## config.mk

```make
export PLATFORM = asap7
export DESIGN_NAME = hazard_ctrl_unit_flat
export DESIGN_NICKNAME = d
export VERILOG_FILES = /design/src/rtl/hazard_ctrl_unit_if.sv /design/src/rtl/hazard_ctrl_unit.sv /design/src/flat_wrapper.sv
export SDC_FILE = /design/constraint.sdc
export NUM_CORES = 1
export LEC_CHECK = 0
export BUFFER_PORTS_ARGS = -buffer_cell BUFx2_ASAP7_75t_R
export CAP_MARGIN = 15
export CELL_PAD_IN_SITES_DETAIL_PLACEMENT = 0
export CELL_PAD_IN_SITES_GLOBAL_PLACEMENT = 1
export CORE_MARGIN = 1
export CORE_UTILIZATION = 36
export CORNER = BC
export CTS_CLUSTER_DIAMETER = 20
export DETAILED_ROUTE_END_ITERATION = 12
export GPL_ROUTABILITY_DRIVEN = 0
export HOLD_SLACK_MARGIN = 2.0
export PLACE_DENSITY = 0.89
export REMOVE_ABC_BUFFERS = 1
export SYNTH_ARGS = -nofsm -noshare
export SYNTH_HDL_FRONTEND = slang
export SYNTH_SLANG_ARGS = --single-unit
```

## constraint.sdc

```tcl
# times in ps, capacitances in fF
create_clock -name clk -period 530 [get_ports clk]
set_input_delay 106 -clock clk [delete_from_list [all_inputs] [get_ports clk]]
set_output_delay 106 -clock clk [all_outputs]
set_load 1 [all_outputs]
```

## src/rtl/hazard_ctrl_unit_if.sv

```systemverilog
// Signal bundle between the pipeline datapath (master) and the hazard controller (slave).
interface hazard_ctrl_unit_if #(
  parameter int REG_ADDR_W = 5
);
  logic                  id_ex_mem_read;
  logic                  id_ex_reg_write;
  logic [REG_ADDR_W-1:0] id_ex_dest_reg;
  logic                  ex_mem_mem_read;
  logic [REG_ADDR_W-1:0] ex_mem_dest_reg;
  logic [REG_ADDR_W-1:0] if_id_rs;
  logic [REG_ADDR_W-1:0] if_id_rt;
  logic                  if_id_uses_rs;
  logic                  if_id_uses_rt;
  logic                  if_id_is_branch;
  logic                  branch_taken;
  logic                  jump;
  logic                  mem_ready;
  logic                  pc_write;
  logic                  if_id_write;
  logic                  ctrl_zero;
  logic                  if_id_flush;
  logic                  pipe_freeze;
  logic                  stall_active;

  modport master (
    output id_ex_mem_read, id_ex_reg_write, id_ex_dest_reg, ex_mem_mem_read,
           ex_mem_dest_reg, if_id_rs, if_id_rt, if_id_uses_rs, if_id_uses_rt,
           if_id_is_branch, branch_taken, jump, mem_ready,
    input  pc_write, if_id_write, ctrl_zero, if_id_flush, pipe_freeze, stall_active
  );

  modport slave (
    input  id_ex_mem_read, id_ex_reg_write, id_ex_dest_reg, ex_mem_mem_read,
           ex_mem_dest_reg, if_id_rs, if_id_rt, if_id_uses_rs, if_id_uses_rt,
           if_id_is_branch, branch_taken, jump, mem_ready,
    output pc_write, if_id_write, ctrl_zero, if_id_flush, pipe_freeze, stall_active
  );
endinterface

```

## src/rtl/hazard_ctrl_unit.sv

```systemverilog
// Multi-cycle load-use / branch hazard controller with flush and memory freeze.
// Optional statistics counters are enabled by defining HAZ_STATS_EN.
module hazard_ctrl_unit #(
  parameter int REG_ADDR_W = 5,
  parameter int LOAD_LAT   = 1,
  parameter int STAT_W     = 32
) (
  input  logic              clk,
  input  logic              reset,
  hazard_ctrl_unit_if.slave hz
`ifdef HAZ_STATS_EN
  ,
  output logic [STAT_W-1:0] stall_count,
  output logic [STAT_W-1:0] flush_count
`endif
);

  if (LOAD_LAT < 1 || LOAD_LAT > 7 || STAT_W < 1) begin : g_bad_param
    $error("hazard_ctrl_unit: LOAD_LAT must be 1..7 and STAT_W >= 1");
  end

  localparam logic [REG_ADDR_W-1:0] REG_ZERO = '0;
  localparam logic [3:0]            LAT      = 4'(LOAD_LAT);
  localparam logic [3:0]            LAT_P1   = 4'(LOAD_LAT + 1);

  typedef enum logic {RUN, STALL} state_t;

  state_t     state_reg, state_next;
  logic [2:0] cnt_reg, cnt_next;
  logic       match_ex, match_mem;
  logic [3:0] n_req;
  logic       pc_write, if_id_write, ctrl_zero, if_id_flush, pipe_freeze, stall_active;

  assign match_ex  = (hz.if_id_uses_rs && hz.if_id_rs != REG_ZERO && hz.if_id_rs == hz.id_ex_dest_reg) ||
                     (hz.if_id_uses_rt && hz.if_id_rt != REG_ZERO && hz.if_id_rt == hz.id_ex_dest_reg);
  assign match_mem = (hz.if_id_uses_rs && hz.if_id_rs != REG_ZERO && hz.if_id_rs == hz.ex_mem_dest_reg) ||
                     (hz.if_id_uses_rt && hz.if_id_rt != REG_ZERO && hz.if_id_rt == hz.ex_mem_dest_reg);

  // Largest applicable stall length wins.
  always_comb begin
    n_req = 4'd0;
    if (hz.id_ex_mem_read && match_ex && LAT > n_req)
      n_req = LAT;
    if (hz.if_id_is_branch && hz.id_ex_reg_write && !hz.id_ex_mem_read && match_ex && n_req < 4'd1)
      n_req = 4'd1;
    if (hz.if_id_is_branch && hz.id_ex_mem_read && match_ex && LAT_P1 > n_req)
      n_req = LAT_P1;
    if (hz.if_id_is_branch && hz.ex_mem_mem_read && match_mem && LAT > n_req)
      n_req = LAT;
  end

  always_comb begin
    state_next   = state_reg;
    cnt_next     = cnt_reg;
    pc_write     = 1'b1;
    if_id_write  = 1'b1;
    ctrl_zero    = 1'b0;
    if_id_flush  = 1'b0;
    pipe_freeze  = 1'b0;
    stall_active = 1'b0;
    if (!reset) begin
      stall_active = (state_reg == STALL) || (n_req != 4'd0);
      if (!hz.mem_ready) begin
        // Freeze holds state and count; the stall resumes where it left off.
        pipe_freeze = 1'b1;
        pc_write    = 1'b0;
        if_id_write = 1'b0;
      end else if (state_reg == STALL) begin
        pc_write    = 1'b0;
        if_id_write = 1'b0;
        ctrl_zero   = 1'b1;
        if (cnt_reg == 3'd1) begin
          state_next = RUN;
          cnt_next   = 3'd0;
        end else begin
          cnt_next = cnt_reg - 3'd1;
        end
      end else if (n_req != 4'd0) begin
        pc_write    = 1'b0;
        if_id_write = 1'b0;
        ctrl_zero   = 1'b1;
        if (n_req > 4'd1) begin
          state_next = STALL;
          cnt_next   = 3'(n_req - 4'd1);
        end
      end else if ((hz.if_id_is_branch && hz.branch_taken) || hz.jump) begin
        if_id_flush = 1'b1;
      end
    end
  end

  always_ff @(posedge clk) begin
    if (reset) begin
      state_reg <= RUN;
      cnt_reg   <= 3'd0;
    end else begin
      state_reg <= state_next;
      cnt_reg   <= cnt_next;
    end
  end

  assign hz.pc_write     = pc_write;
  assign hz.if_id_write  = if_id_write;
  assign hz.ctrl_zero    = ctrl_zero;
  assign hz.if_id_flush  = if_id_flush;
  assign hz.pipe_freeze  = pipe_freeze;
  assign hz.stall_active = stall_active;

`ifdef HAZ_STATS_EN
  // ctrl_zero is only high for a stall cycle that is not frozen.
  always_ff @(posedge clk) begin
    if (reset) begin
      stall_count <= '0;
      flush_count <= '0;
    end else begin
      if (ctrl_zero)
        stall_count <= stall_count + 1'b1;
      if (if_id_flush)
        flush_count <= flush_count + 1'b1;
    end
  end
`endif

endmodule
```

## src/flat_wrapper.sv

```systemverilog
// flat-port wrapper written by rule: the top's interface ports become plain ports
module hazard_ctrl_unit_flat 
#(
  parameter int REG_ADDR_W = 5,
  parameter int LOAD_LAT   = 1,
  parameter int STAT_W     = 32
)
  (clk, reset, hz_id_ex_mem_read, hz_id_ex_reg_write, hz_id_ex_dest_reg, hz_ex_mem_mem_read, hz_ex_mem_dest_reg, hz_if_id_rs, hz_if_id_rt, hz_if_id_uses_rs, hz_if_id_uses_rt, hz_if_id_is_branch, hz_branch_taken, hz_jump, hz_mem_ready, hz_pc_write, hz_if_id_write, hz_ctrl_zero, hz_if_id_flush, hz_pipe_freeze, hz_stall_active);
  hazard_ctrl_unit_if #(.REG_ADDR_W(REG_ADDR_W)) hz_i ();
  input  logic clk;
  input  logic reset;
  input wire logic [$bits(hz_i.id_ex_mem_read)-1:0] hz_id_ex_mem_read;
  input wire logic [$bits(hz_i.id_ex_reg_write)-1:0] hz_id_ex_reg_write;
  input wire logic [$bits(hz_i.id_ex_dest_reg)-1:0] hz_id_ex_dest_reg;
  input wire logic [$bits(hz_i.ex_mem_mem_read)-1:0] hz_ex_mem_mem_read;
  input wire logic [$bits(hz_i.ex_mem_dest_reg)-1:0] hz_ex_mem_dest_reg;
  input wire logic [$bits(hz_i.if_id_rs)-1:0] hz_if_id_rs;
  input wire logic [$bits(hz_i.if_id_rt)-1:0] hz_if_id_rt;
  input wire logic [$bits(hz_i.if_id_uses_rs)-1:0] hz_if_id_uses_rs;
  input wire logic [$bits(hz_i.if_id_uses_rt)-1:0] hz_if_id_uses_rt;
  input wire logic [$bits(hz_i.if_id_is_branch)-1:0] hz_if_id_is_branch;
  input wire logic [$bits(hz_i.branch_taken)-1:0] hz_branch_taken;
  input wire logic [$bits(hz_i.jump)-1:0] hz_jump;
  input wire logic [$bits(hz_i.mem_ready)-1:0] hz_mem_ready;
  output wire logic [$bits(hz_i.pc_write)-1:0] hz_pc_write;
  output wire logic [$bits(hz_i.if_id_write)-1:0] hz_if_id_write;
  output wire logic [$bits(hz_i.ctrl_zero)-1:0] hz_ctrl_zero;
  output wire logic [$bits(hz_i.if_id_flush)-1:0] hz_if_id_flush;
  output wire logic [$bits(hz_i.pipe_freeze)-1:0] hz_pipe_freeze;
  output wire logic [$bits(hz_i.stall_active)-1:0] hz_stall_active;
  assign hz_i.id_ex_mem_read = hz_id_ex_mem_read;
  assign hz_i.id_ex_reg_write = hz_id_ex_reg_write;
  assign hz_i.id_ex_dest_reg = hz_id_ex_dest_reg;
  assign hz_i.ex_mem_mem_read = hz_ex_mem_mem_read;
  assign hz_i.ex_mem_dest_reg = hz_ex_mem_dest_reg;
  assign hz_i.if_id_rs = hz_if_id_rs;
  assign hz_i.if_id_rt = hz_if_id_rt;
  assign hz_i.if_id_uses_rs = hz_if_id_uses_rs;
  assign hz_i.if_id_uses_rt = hz_if_id_uses_rt;
  assign hz_i.if_id_is_branch = hz_if_id_is_branch;
  assign hz_i.branch_taken = hz_branch_taken;
  assign hz_i.jump = hz_jump;
  assign hz_i.mem_ready = hz_mem_ready;
  assign hz_pc_write = hz_i.pc_write;
  assign hz_if_id_write = hz_i.if_id_write;
  assign hz_ctrl_zero = hz_i.ctrl_zero;
  assign hz_if_id_flush = hz_i.if_id_flush;
  assign hz_pipe_freeze = hz_i.pipe_freeze;
  assign hz_stall_active = hz_i.stall_active;
  hazard_ctrl_unit #(.REG_ADDR_W(REG_ADDR_W), .LOAD_LAT(LOAD_LAT), .STAT_W(STAT_W)) u_core (.clk(clk), .reset(reset), .hz(hz_i));
endmodule
```

==> flow_summary_export.csv, run 1 <==
group,metric,value,unit
run_status,status,"complete, no violations",
logic_synthesis,synth_comb_area_leader,"XOR/XNOR gates",
logic_synthesis,yosysUniqueCellTypes,21,
cts,cts_root_buf,"BUFx2",
global_routing,grt_max_degree,9,
logic_synthesis,yosys.area.top_type_share,35.8,%
drt,first_iter_violations,5,
drt,wl_m4,26,µm
floorplan,core,23.9,µm²
cts,postCtsHoldBufs,0,
logic_synthesis,synth-compound-area-share,20.4,%
drt,wl_per_cell,1.49,µm
sta,clock_skew,1.08,ps
logic_synthesis,synthTopCellsByArea,"XNOR2x2 36%, DFFHQNx1 13%, AO21x1 5.9%",
worst_setup_path,required,424,ps
logic_synthesis,yosysSeqAreaShare,13.0,%
power,powerDensity,3720,nW/µm²
placement,dpl.hpwl,198,µm
worst_setup_path,slowest_stage,"OR5x1",
drt,drc_errors,0,
cts,insertion_delay,26,ps
cts,clockBufferDepth,2,
floorplan,rows,18,
worst_setup_path,critPathKind,"in2out",
cts,htreeDepth,1,
worst_hold_path,min_path_type,"reg2reg",
final_layout,final_nets,139,
logic_synthesis,syn_inst,70,
cts,cts_buffers,3,
cts,cts.reportedPaths.clkPinSlew,7,ps
sta,min_period,368,ps
final_layout,final_cell_mix,"39 x BUFx2, 20 x XNOR2x2, 6 x AO21x1",
logic_synthesis,synthXorXnorAreaFrac,37.6,%
power,leakage,8.33,nW
drt,wl,212,µm
sta,hold_violations,0,
drt,antenna_left,0,
cts,cts_setup_buffers,0,
drt,vias_per_cell,5.43,
final_layout,largest_register_ffs,3,
worst_setup_path,max_stage_delay,36,ps
drt,firstDrtPassIters,2,
sta,worst_pin_slew,45.6,ps
logic_synthesis,synthArstFlopShare,0,%
power,total_power,0.0470,mW
global_routing,grt_first_pass_wirelength,343,µm
sta,slew_violations,0,
power,irDropWorstVdd,1340,µV
placement,dpl-instance-area,12.4,µm²
flow_run,drv_cap,0,
logic_synthesis,synthSimpleGateAreaFrac,24.1,%
final_layout,fillCellCount,141,
floorplan,chipHeight,6.99,µm
final_layout,layout_commonest_cell,"BUFx2",
sta,setup_ws,162,ps
logic_synthesis,ys_ff_latch,4,
final_layout,multi_input_area,7.35,µm²
global_routing,first_global_vias,811,
final_layout,final_util,52.9,%
cts,cts_tree,"built",
worst_setup_path,cp_cell_sequence,"BUFx2 -> OR5x1 -> AND2x2 -> AO22x2 -> AOI211x1 -> AND4x2 -> BUFx2",
logic_synthesis,synth_area_per_cell,0.128,µm²
floorplan,io_pins,37,
floorplan,die_w,6.99,µm
worst_setup_path,path_common_cell,"BUFx2",
placement,portBuffers,36,
worst_setup_path,cp-end-kind,"output pin",
floorplan,start_util,37.5,%
sta,finalCritPeriodShare,69.3,%
final_layout,final-seq-area,1.17,µm²
sta,setup_viol,0,
sta,fmax,2720,MHz
sta,rsz0062_at_grt,"false",
final_layout,design_area,12.6,µm²
final_layout,syn2layout_area_growth,41.0,%
logic_synthesis,ys.flop_type,"DFFHQNx1",
worst_setup_path,critPathMaxFanout,4,
logic_synthesis,syn-cell-area,8.95,µm²
worst_setup_path,arrival,262,ps
placement,dp_slack,162,ps
cts,cts.sinks,4,
floorplan,dieArea,48.8,µm²
drt,drt-m2-wl,78,µm
drt,vias,771,
worst_setup_path,critPathLaunchType,"primary input",
sta,maxSlewHeadroom,85.7,%
drt,dr_wl_m3,99,µm
logic_synthesis,ys_warn_count,1,
final_layout,antenna_cells,0,
final_layout,drive_gt1_share,68.9,%
cts,post_cts_resized,0,
global_routing,grt_use_total,5.54,%
logic_synthesis,synthAdderAreaFrac,0,%
sta,timing.setup.tns,0,ps
global_routing,grt-ovfl-total,0,
logic_synthesis,synth.largest_area_cell,"XNOR2x2",
-- synth_stat cells (all sizes together) (2+ instances only) --
master / number
AOI211: 3
AND5: 4
NOR2: 2
INV: 5
BUF: 3
AO21: 6
NAND2: 2
DFFHQN: 4
XNOR2: 20
AND4: 4
AND2: 4
OA21: 5
-- worst max-delay path, delay by kind of cell --
kind	cells	cell delay, ps
buffers and inverters	2	28
AND/OR/NAND/NOR	3	81
AO/OA/AOI/OAI	2	46
-- through the flow --
| step | instances | hold slack [ps] |
|---|---|---|
| 2_1_floorplan | 67 | 50.5 |
| 3_3_place_gp | 139 | 51.6 |
| 3_5_place_dp | 139 | 53.6 |
| 4_1_cts | 142 | 54.6 |
| 5_1_grt | 142 | 56.6 |
| 6_report | 142 | 53.9 |
-- kinds of logic (layout without fill, tap and decap cells) --
logic type / Yosys count / after routing
XOR/XNOR: 21 / 21
AND/OR/NAND/NOR: 21 / 21
flip-flops: 4 / 4
AO/OA/AOI/OAI: 16 / 16
buffers and inverters: 8 / 44
-- per-layer routing --
layer / GRT usage [%] / share of wire (%) / vias to the layer above
M7: 0 / 0 / -
M6: 0 / 0 / 0
M5: 1.72 / 3.3 / 0
M4: 3.37 / 12 / 10
M3: 11.4 / 47 / 57
M2: 10.6 / 37 / 381
M1: - / - / 323
-- path summary, 6_finish.rpt --
check | startpoint | slack [ps] | cells past startpoint | to
max | hz_if_id_rt[4] | 162 | 7 | hz_if_id_flush
min | u_core.cnt_reg[2] | 54 | 2 | u_core.cnt_reg[2]
max reg2reg | u_core.state_reg | 392 | 4 | u_core.cnt_reg[2]
min reg2reg | u_core.cnt_reg[2] | 54 | 2 | u_core.cnt_reg[2]
-- area by class of cell --
type	count	area share [%]
Tap cell	36	8.31
Clock buffer	3	1.73
Sequential cell	4	9.24
Inverter	5	1.73
Multi-Input combinational cell	58	58.2
Timing Repair Buffer	36	20.8
-- report_power, final --
| part | internal [mW] | switching (mW) |
|---|---|---|
| registers | 0.0116 | 0.0000914 |
| logic | 0.0149 | 0.00804 |
| clock network | 0.00746 | 0.00484 |
(Power assumes the default switching activity.)
==> inputs of run 2 (changes only) <==
--- a/config.mk
+++ b/config.mk
@@ -9,14 +9,15 @@
 export CAP_MARGIN = 15
 export CELL_PAD_IN_SITES_DETAIL_PLACEMENT = 0
 export CELL_PAD_IN_SITES_GLOBAL_PLACEMENT = 1
+export CORE_ASPECT_RATIO = 1.75
 export CORE_MARGIN = 1
-export CORE_UTILIZATION = 36
+export CORE_UTILIZATION = 30
 export CORNER = BC
 export CTS_CLUSTER_DIAMETER = 20
 export DETAILED_ROUTE_END_ITERATION = 12
 export GPL_ROUTABILITY_DRIVEN = 0
 export HOLD_SLACK_MARGIN = 2.0
-export PLACE_DENSITY = 0.89
+export PLACE_DENSITY = 0.8
 export REMOVE_ABC_BUFFERS = 1
 export SYNTH_ARGS = -nofsm -noshare
 export SYNTH_HDL_FRONTEND = slang
==> constraint.sdc (replaced) <==
# times in ps, capacitances in fF
create_clock -name clk -period 330 [get_ports clk]
set_input_delay 66 -clock clk [delete_from_list [all_inputs] [get_ports clk]]
set_output_delay 66 -clock clk [all_outputs]
set_load 1 [all_outputs]
==> flow_summary_export.csv, run 2 (synthesized netlist as in run 1, its figures left out) <==
group,metric,value,unit
final_layout,largest_register_ffs,3,
sta,rsz0062_at_grt,"false",
global_routing,grt_use_total,5.39,%
floorplan,core,28.4,µm²
sta,timing.setup.tns,0,ps
cts,cts_buffers,3,
sta,setup_viol,0,
worst_setup_path,arrival,221,ps
floorplan,dieArea,56.5,µm²
final_layout,drive_gt1_share,68.9,%
sta,hold_ws,54.2,ps
worst_setup_path,critPathMaxFanout,4,
global_routing,grt_first_pass_wirelength,384,µm
sta,min_period,287,ps
power,p_sw_share,27.5,%
floorplan,chipHeight,9.23,µm
floorplan,start_util,31.5,%
final_layout,final_util,46.1,%
power,power_frac_seq,25.0,%
worst_setup_path,cp-end-kind,"output pin",
cts,htreeDepth,1,
global_routing,grt-ovfl-total,0,
drt,drc_errors,0,
cts,insertion_delay,25,ps
sta,finalCritPeriodShare,87.0,%
sta,worst_pin_slew,46.6,ps
power,p_clk_share,25.9,%
placement,portBuffers,36,
final_layout,antenna_cells,0,
worst_setup_path,critPathKind,"in2out",
floorplan,die_w,6.13,µm
drt,vias,755,
power,powerDensity,5760,nW/µm²
cts,cts_tree,"built",
sta,clock_skew,1.22,ps
drt,first_iter_violations,16,
cts,cts_root_buf,"BUFx2",
final_layout,final_nets,139,
final_layout,layout_commonest_cell,"BUFx2",
power,internal_power,0.0547,mW
drt,antenna_left,0,
worst_setup_path,required,264,ps
floorplan,rows,26,
worst_setup_path,critPathLaunchType,"primary input",
power,switching_power,0.0207,mW
power,comb_power_share,49.1,%
final_layout,final_cell_mix,"39 x BUFx2, 20 x XNOR2x2, 6 x AO21x1",
drt,wl_per_cell,1.46,µm
final_layout,syn2layout_area_growth,46.3,%
placement,dpl.hpwl,219,µm
power,leakage,8.33,nW
cts,post_cts_resized,0,
cts,postCtsHoldBufs,0,
worst_hold_path,min_path_type,"reg2reg",
cts,cts.reportedPaths.clkPinSlew,7,ps
global_routing,first_global_vias,853,
drt,vias_per_cell,4.78,
final_layout,finalNonFillerCells,158,
run_status,status,"complete, no violations",
sta,maxSlewHeadroom,85.4,%
cts,cts_setup_buffers,0,
drt,wl,231,µm
flow_run,drv_cap,0,
cts,cts.sinks,4,
placement,dpl.cell_count,155,
sta,hold_violations,0,
cts,clockBufferDepth,2,
power,irDropWorstVdd,1340,µV
drt,firstDrtPassIters,2,
sta,slew_violations,0,
floorplan,io_pins,37,
sta,fmax,3480,MHz
global_routing,grt_max_degree,9,
## run 2: cell counts in the layout (fill, tap and decap cells not counted)
Identical to the previous run, type by type.
## run 2: through the flow
stage / total power, mW / setup slack (ps) / instance area (µm²)
floorplan: 0.0409 / 76.0 / 8.73
finish: 0.0754 / 42.8 / 13.1
global route: 0.0779 / 37.8 / 13.1
detailed placement: 0.0565 / 42.3 / 12.9
global placement: 0.0563 / 44.2 / 12.9
CTS: 0.0760 / 42.3 / 13.1
## run 2: power by group through the flow
stage / registers, mW / clock network, mW / logic, mW
2_1_floorplan: 0.0192 / 0 / 0.0217
3_3_place_gp: 0.0192 / 0 / 0.0371
3_5_place_dp: 0.0192 / 0 / 0.0372
4_1_cts: 0.0189 / 0.0199 / 0.0373
5_1_grt: 0.0188 / 0.0206 / 0.0385
6_report: 0.0189 / 0.0195 / 0.0370
## run 2: metal layers
layer | global-route usage (%) | up-vias | routed length, µm
M2 | 8.26 | 382 | 66
M1 | - | 323 | -
M7 | 0 | - | 0
M3 | 12.8 | 44 | 131
M5 | 1.39 | 0 | 5
M4 | 3.23 | 6 | 27
M6 | 0 | 0 | 0
## run 2: path summary, 6_finish.rpt
path	from	slack, ps	to	cells past startpoint
worst max-delay path	hz_if_id_rt[4]	43	hz_if_id_flush	7
worst min-delay path	u_core.cnt_reg[2]	54	u_core.cnt_reg[2]	2
worst max register to register	u_core.state_reg	189	u_core.cnt_reg[2]	4
worst min register to register	u_core.cnt_reg[2]	54	u_core.cnt_reg[2]	2
## run 2: worst max-delay path, stage by stage
cell and delay [ps]:
BUFx2 14, OR5x1 36, AND2x2 16, AO22x2 22, AOI211x1 24, AND4x2 29, BUFx2 14
## run 2: cell type report
cell class                 count  area [µm²]
clock buffer                   3       0.219
fill                         162        15.3
inverter                       5       0.219
multi-input combinational     58        7.35
sequential                     4        1.17
tap                           52        1.52
timing repair buffer          36        2.62
==> inputs of run 3 (changes only) <==
--- a/config.mk
+++ b/config.mk
@@ -17,7 +17,7 @@
 export DETAILED_ROUTE_END_ITERATION = 12
 export GPL_ROUTABILITY_DRIVEN = 0
 export HOLD_SLACK_MARGIN = 2.0
-export PLACE_DENSITY = 0.8
+export PLACE_DENSITY_LB_ADDON = 0.1
 export REMOVE_ABC_BUFFERS = 1
 export SYNTH_ARGS = -nofsm -noshare
 export SYNTH_HDL_FRONTEND = slang
==> flow_summary_export.csv, run 3 (synthesized netlist as in run 1, its figures left out) <==
group,metric,value,unit
run_status,status,"complete, no violations",
cts,cts_buffers,3,
final_layout,fillCellCount,189,
drt,wl_per_cell,1.46,µm
sta,hold_violations,0,
power,powerDensity,5760,nW/µm²
drt,firstDrtPassIters,2,
floorplan,rows,26,
cts,cts.reportedPaths.clkPinSlew,7,ps
worst_setup_path,critPathMaxFanout,4,
final_layout,final_nets,139,
cts,cts.sinks,4,
floorplan,chipHeight,9.23,µm
placement,portBuffers,36,
power,leakage,8.33,nW
drt,wl,231,µm
cts,cts_tree,"built",
sta,timing.setup.tns,0,ps
sta,fmax,3490,MHz
power,total_power,0.0754,mW
final_layout,multi_input_area,7.35,µm²
cts,post_cts_resized,0,
cts,cts_root_buf,"BUFx2",
final_layout,largest_register_ffs,3,
sta,worst_pin_slew,46.3,ps
sta,finalCritPeriodShare,86.9,%
sta,min_period,287,ps
flow_run,drv_cap,0,
power,irDropWorstVdd,1050,µV
sta,slew_violations,0,
cts,postCtsHoldBufs,0,
final_layout,syn2layout_area_growth,46.3,%
global_routing,grt_use_total,5.38,%
final_layout,layout_commonest_cell,"BUFx2",
global_routing,grt-ovfl-total,0,
worst_hold_path,min_path_type,"reg2reg",
cts,htreeDepth,1,
sta,clock_skew,0.646,ps
drt,vias_per_cell,4.77,
drt,drt-m2-wl,52,µm
cts,insertion_delay,25,ps
drt,wl_m4,23,µm
floorplan,core,28.4,µm²
placement,dpl.hpwl,221,µm
worst_setup_path,required,264,ps
final_layout,drive_gt1_share,68.9,%
floorplan,die_w,6.13,µm
drt,drc_errors,0,
floorplan,dieArea,56.5,µm²
global_routing,grt_max_degree,9,
sta,rsz0062_at_grt,"false",
final_layout,final-seq-area,1.17,µm²
cts,clockBufferDepth,2,
sta,setup_viol,0,
sta,maxSlewHeadroom,85.5,%
drt,dr_wl_m3,135,µm
global_routing,grt_first_pass_wirelength,360,µm
cts,cts_setup_buffers,0,
drt,vias,754,
floorplan,io_pins,37,
drt,antenna_left,0,
worst_setup_path,critPathKind,"in2out",
global_routing,first_global_vias,872,
worst_setup_path,arrival,221,ps
worst_setup_path,cp-end-kind,"output pin",
drt,first_iter_violations,15,
final_layout,antenna_cells,0,
final_layout,final_cell_mix,"39 x BUFx2, 20 x XNOR2x2, 6 x AO21x1",
worst_setup_path,critPathLaunchType,"primary input",
floorplan,start_util,31.5,%
[run 3: worst max-delay path, cell delays in order]
cell and delay [ps]:
BUFx2 14, OR5x1 35, AND2x2 16, AO22x2 22, AOI211x1 24, AND4x2 29
BUFx2 14
[run 3: stage by stage]
step                      setup WS (ps)  cell area (µm²)  cells  utilization (%)  hold WS [ps]
after global placement             43.6             12.9    155             45.3          52.0
after global routing               39.0             13.1    158             46.1          54.5
final                              43.2             13.1    158             46.1          52.3
after CTS                          42.5             13.1    158             46.1          52.8
after floorplan                    76.0             8.73     67                -          50.5
after detailed placement           42.4             12.9    155             45.3          52.5
[run 3: layout make-up]
class	count	share of cell area, %
flip-flops and latches	4	8.91
well taps	52	11.6
multi-input cells	58	56.1
clock buffers	3	1.67
repair buffers	36	20.0
inverters	5	1.67
[run 3: final timing paths]
check                                       start                end  slack (ps)  depth (start not counted)
worst min register to register  u_core.cnt_reg[2]  u_core.cnt_reg[2]          52                          2
worst max register to register   u_core.state_reg  u_core.cnt_reg[2]         192                          4
worst max-delay path               hz_if_id_rt[4]     hz_if_id_flush          43                          7
worst min-delay path            u_core.cnt_reg[2]  u_core.cnt_reg[2]          52                          2
[run 3: report_power, final]
group	internal, mW	switching [mW]	total, mW
sequential	0.0187	0.000147	0.0189
combinational	0.0240	0.0131	0.0370
clock	0.0120	0.00757	0.0195
[run 3: routing by layer]
metal  up-vias  part of all wire [%]  track usage (%)
M1         323                     -                -
M6           0                     0                0
M4          22                    10             3.15
M3          43                    58             12.7
M5           0                   8.2             3.50
M7           -                     0                0
M2         366                    23             6.31
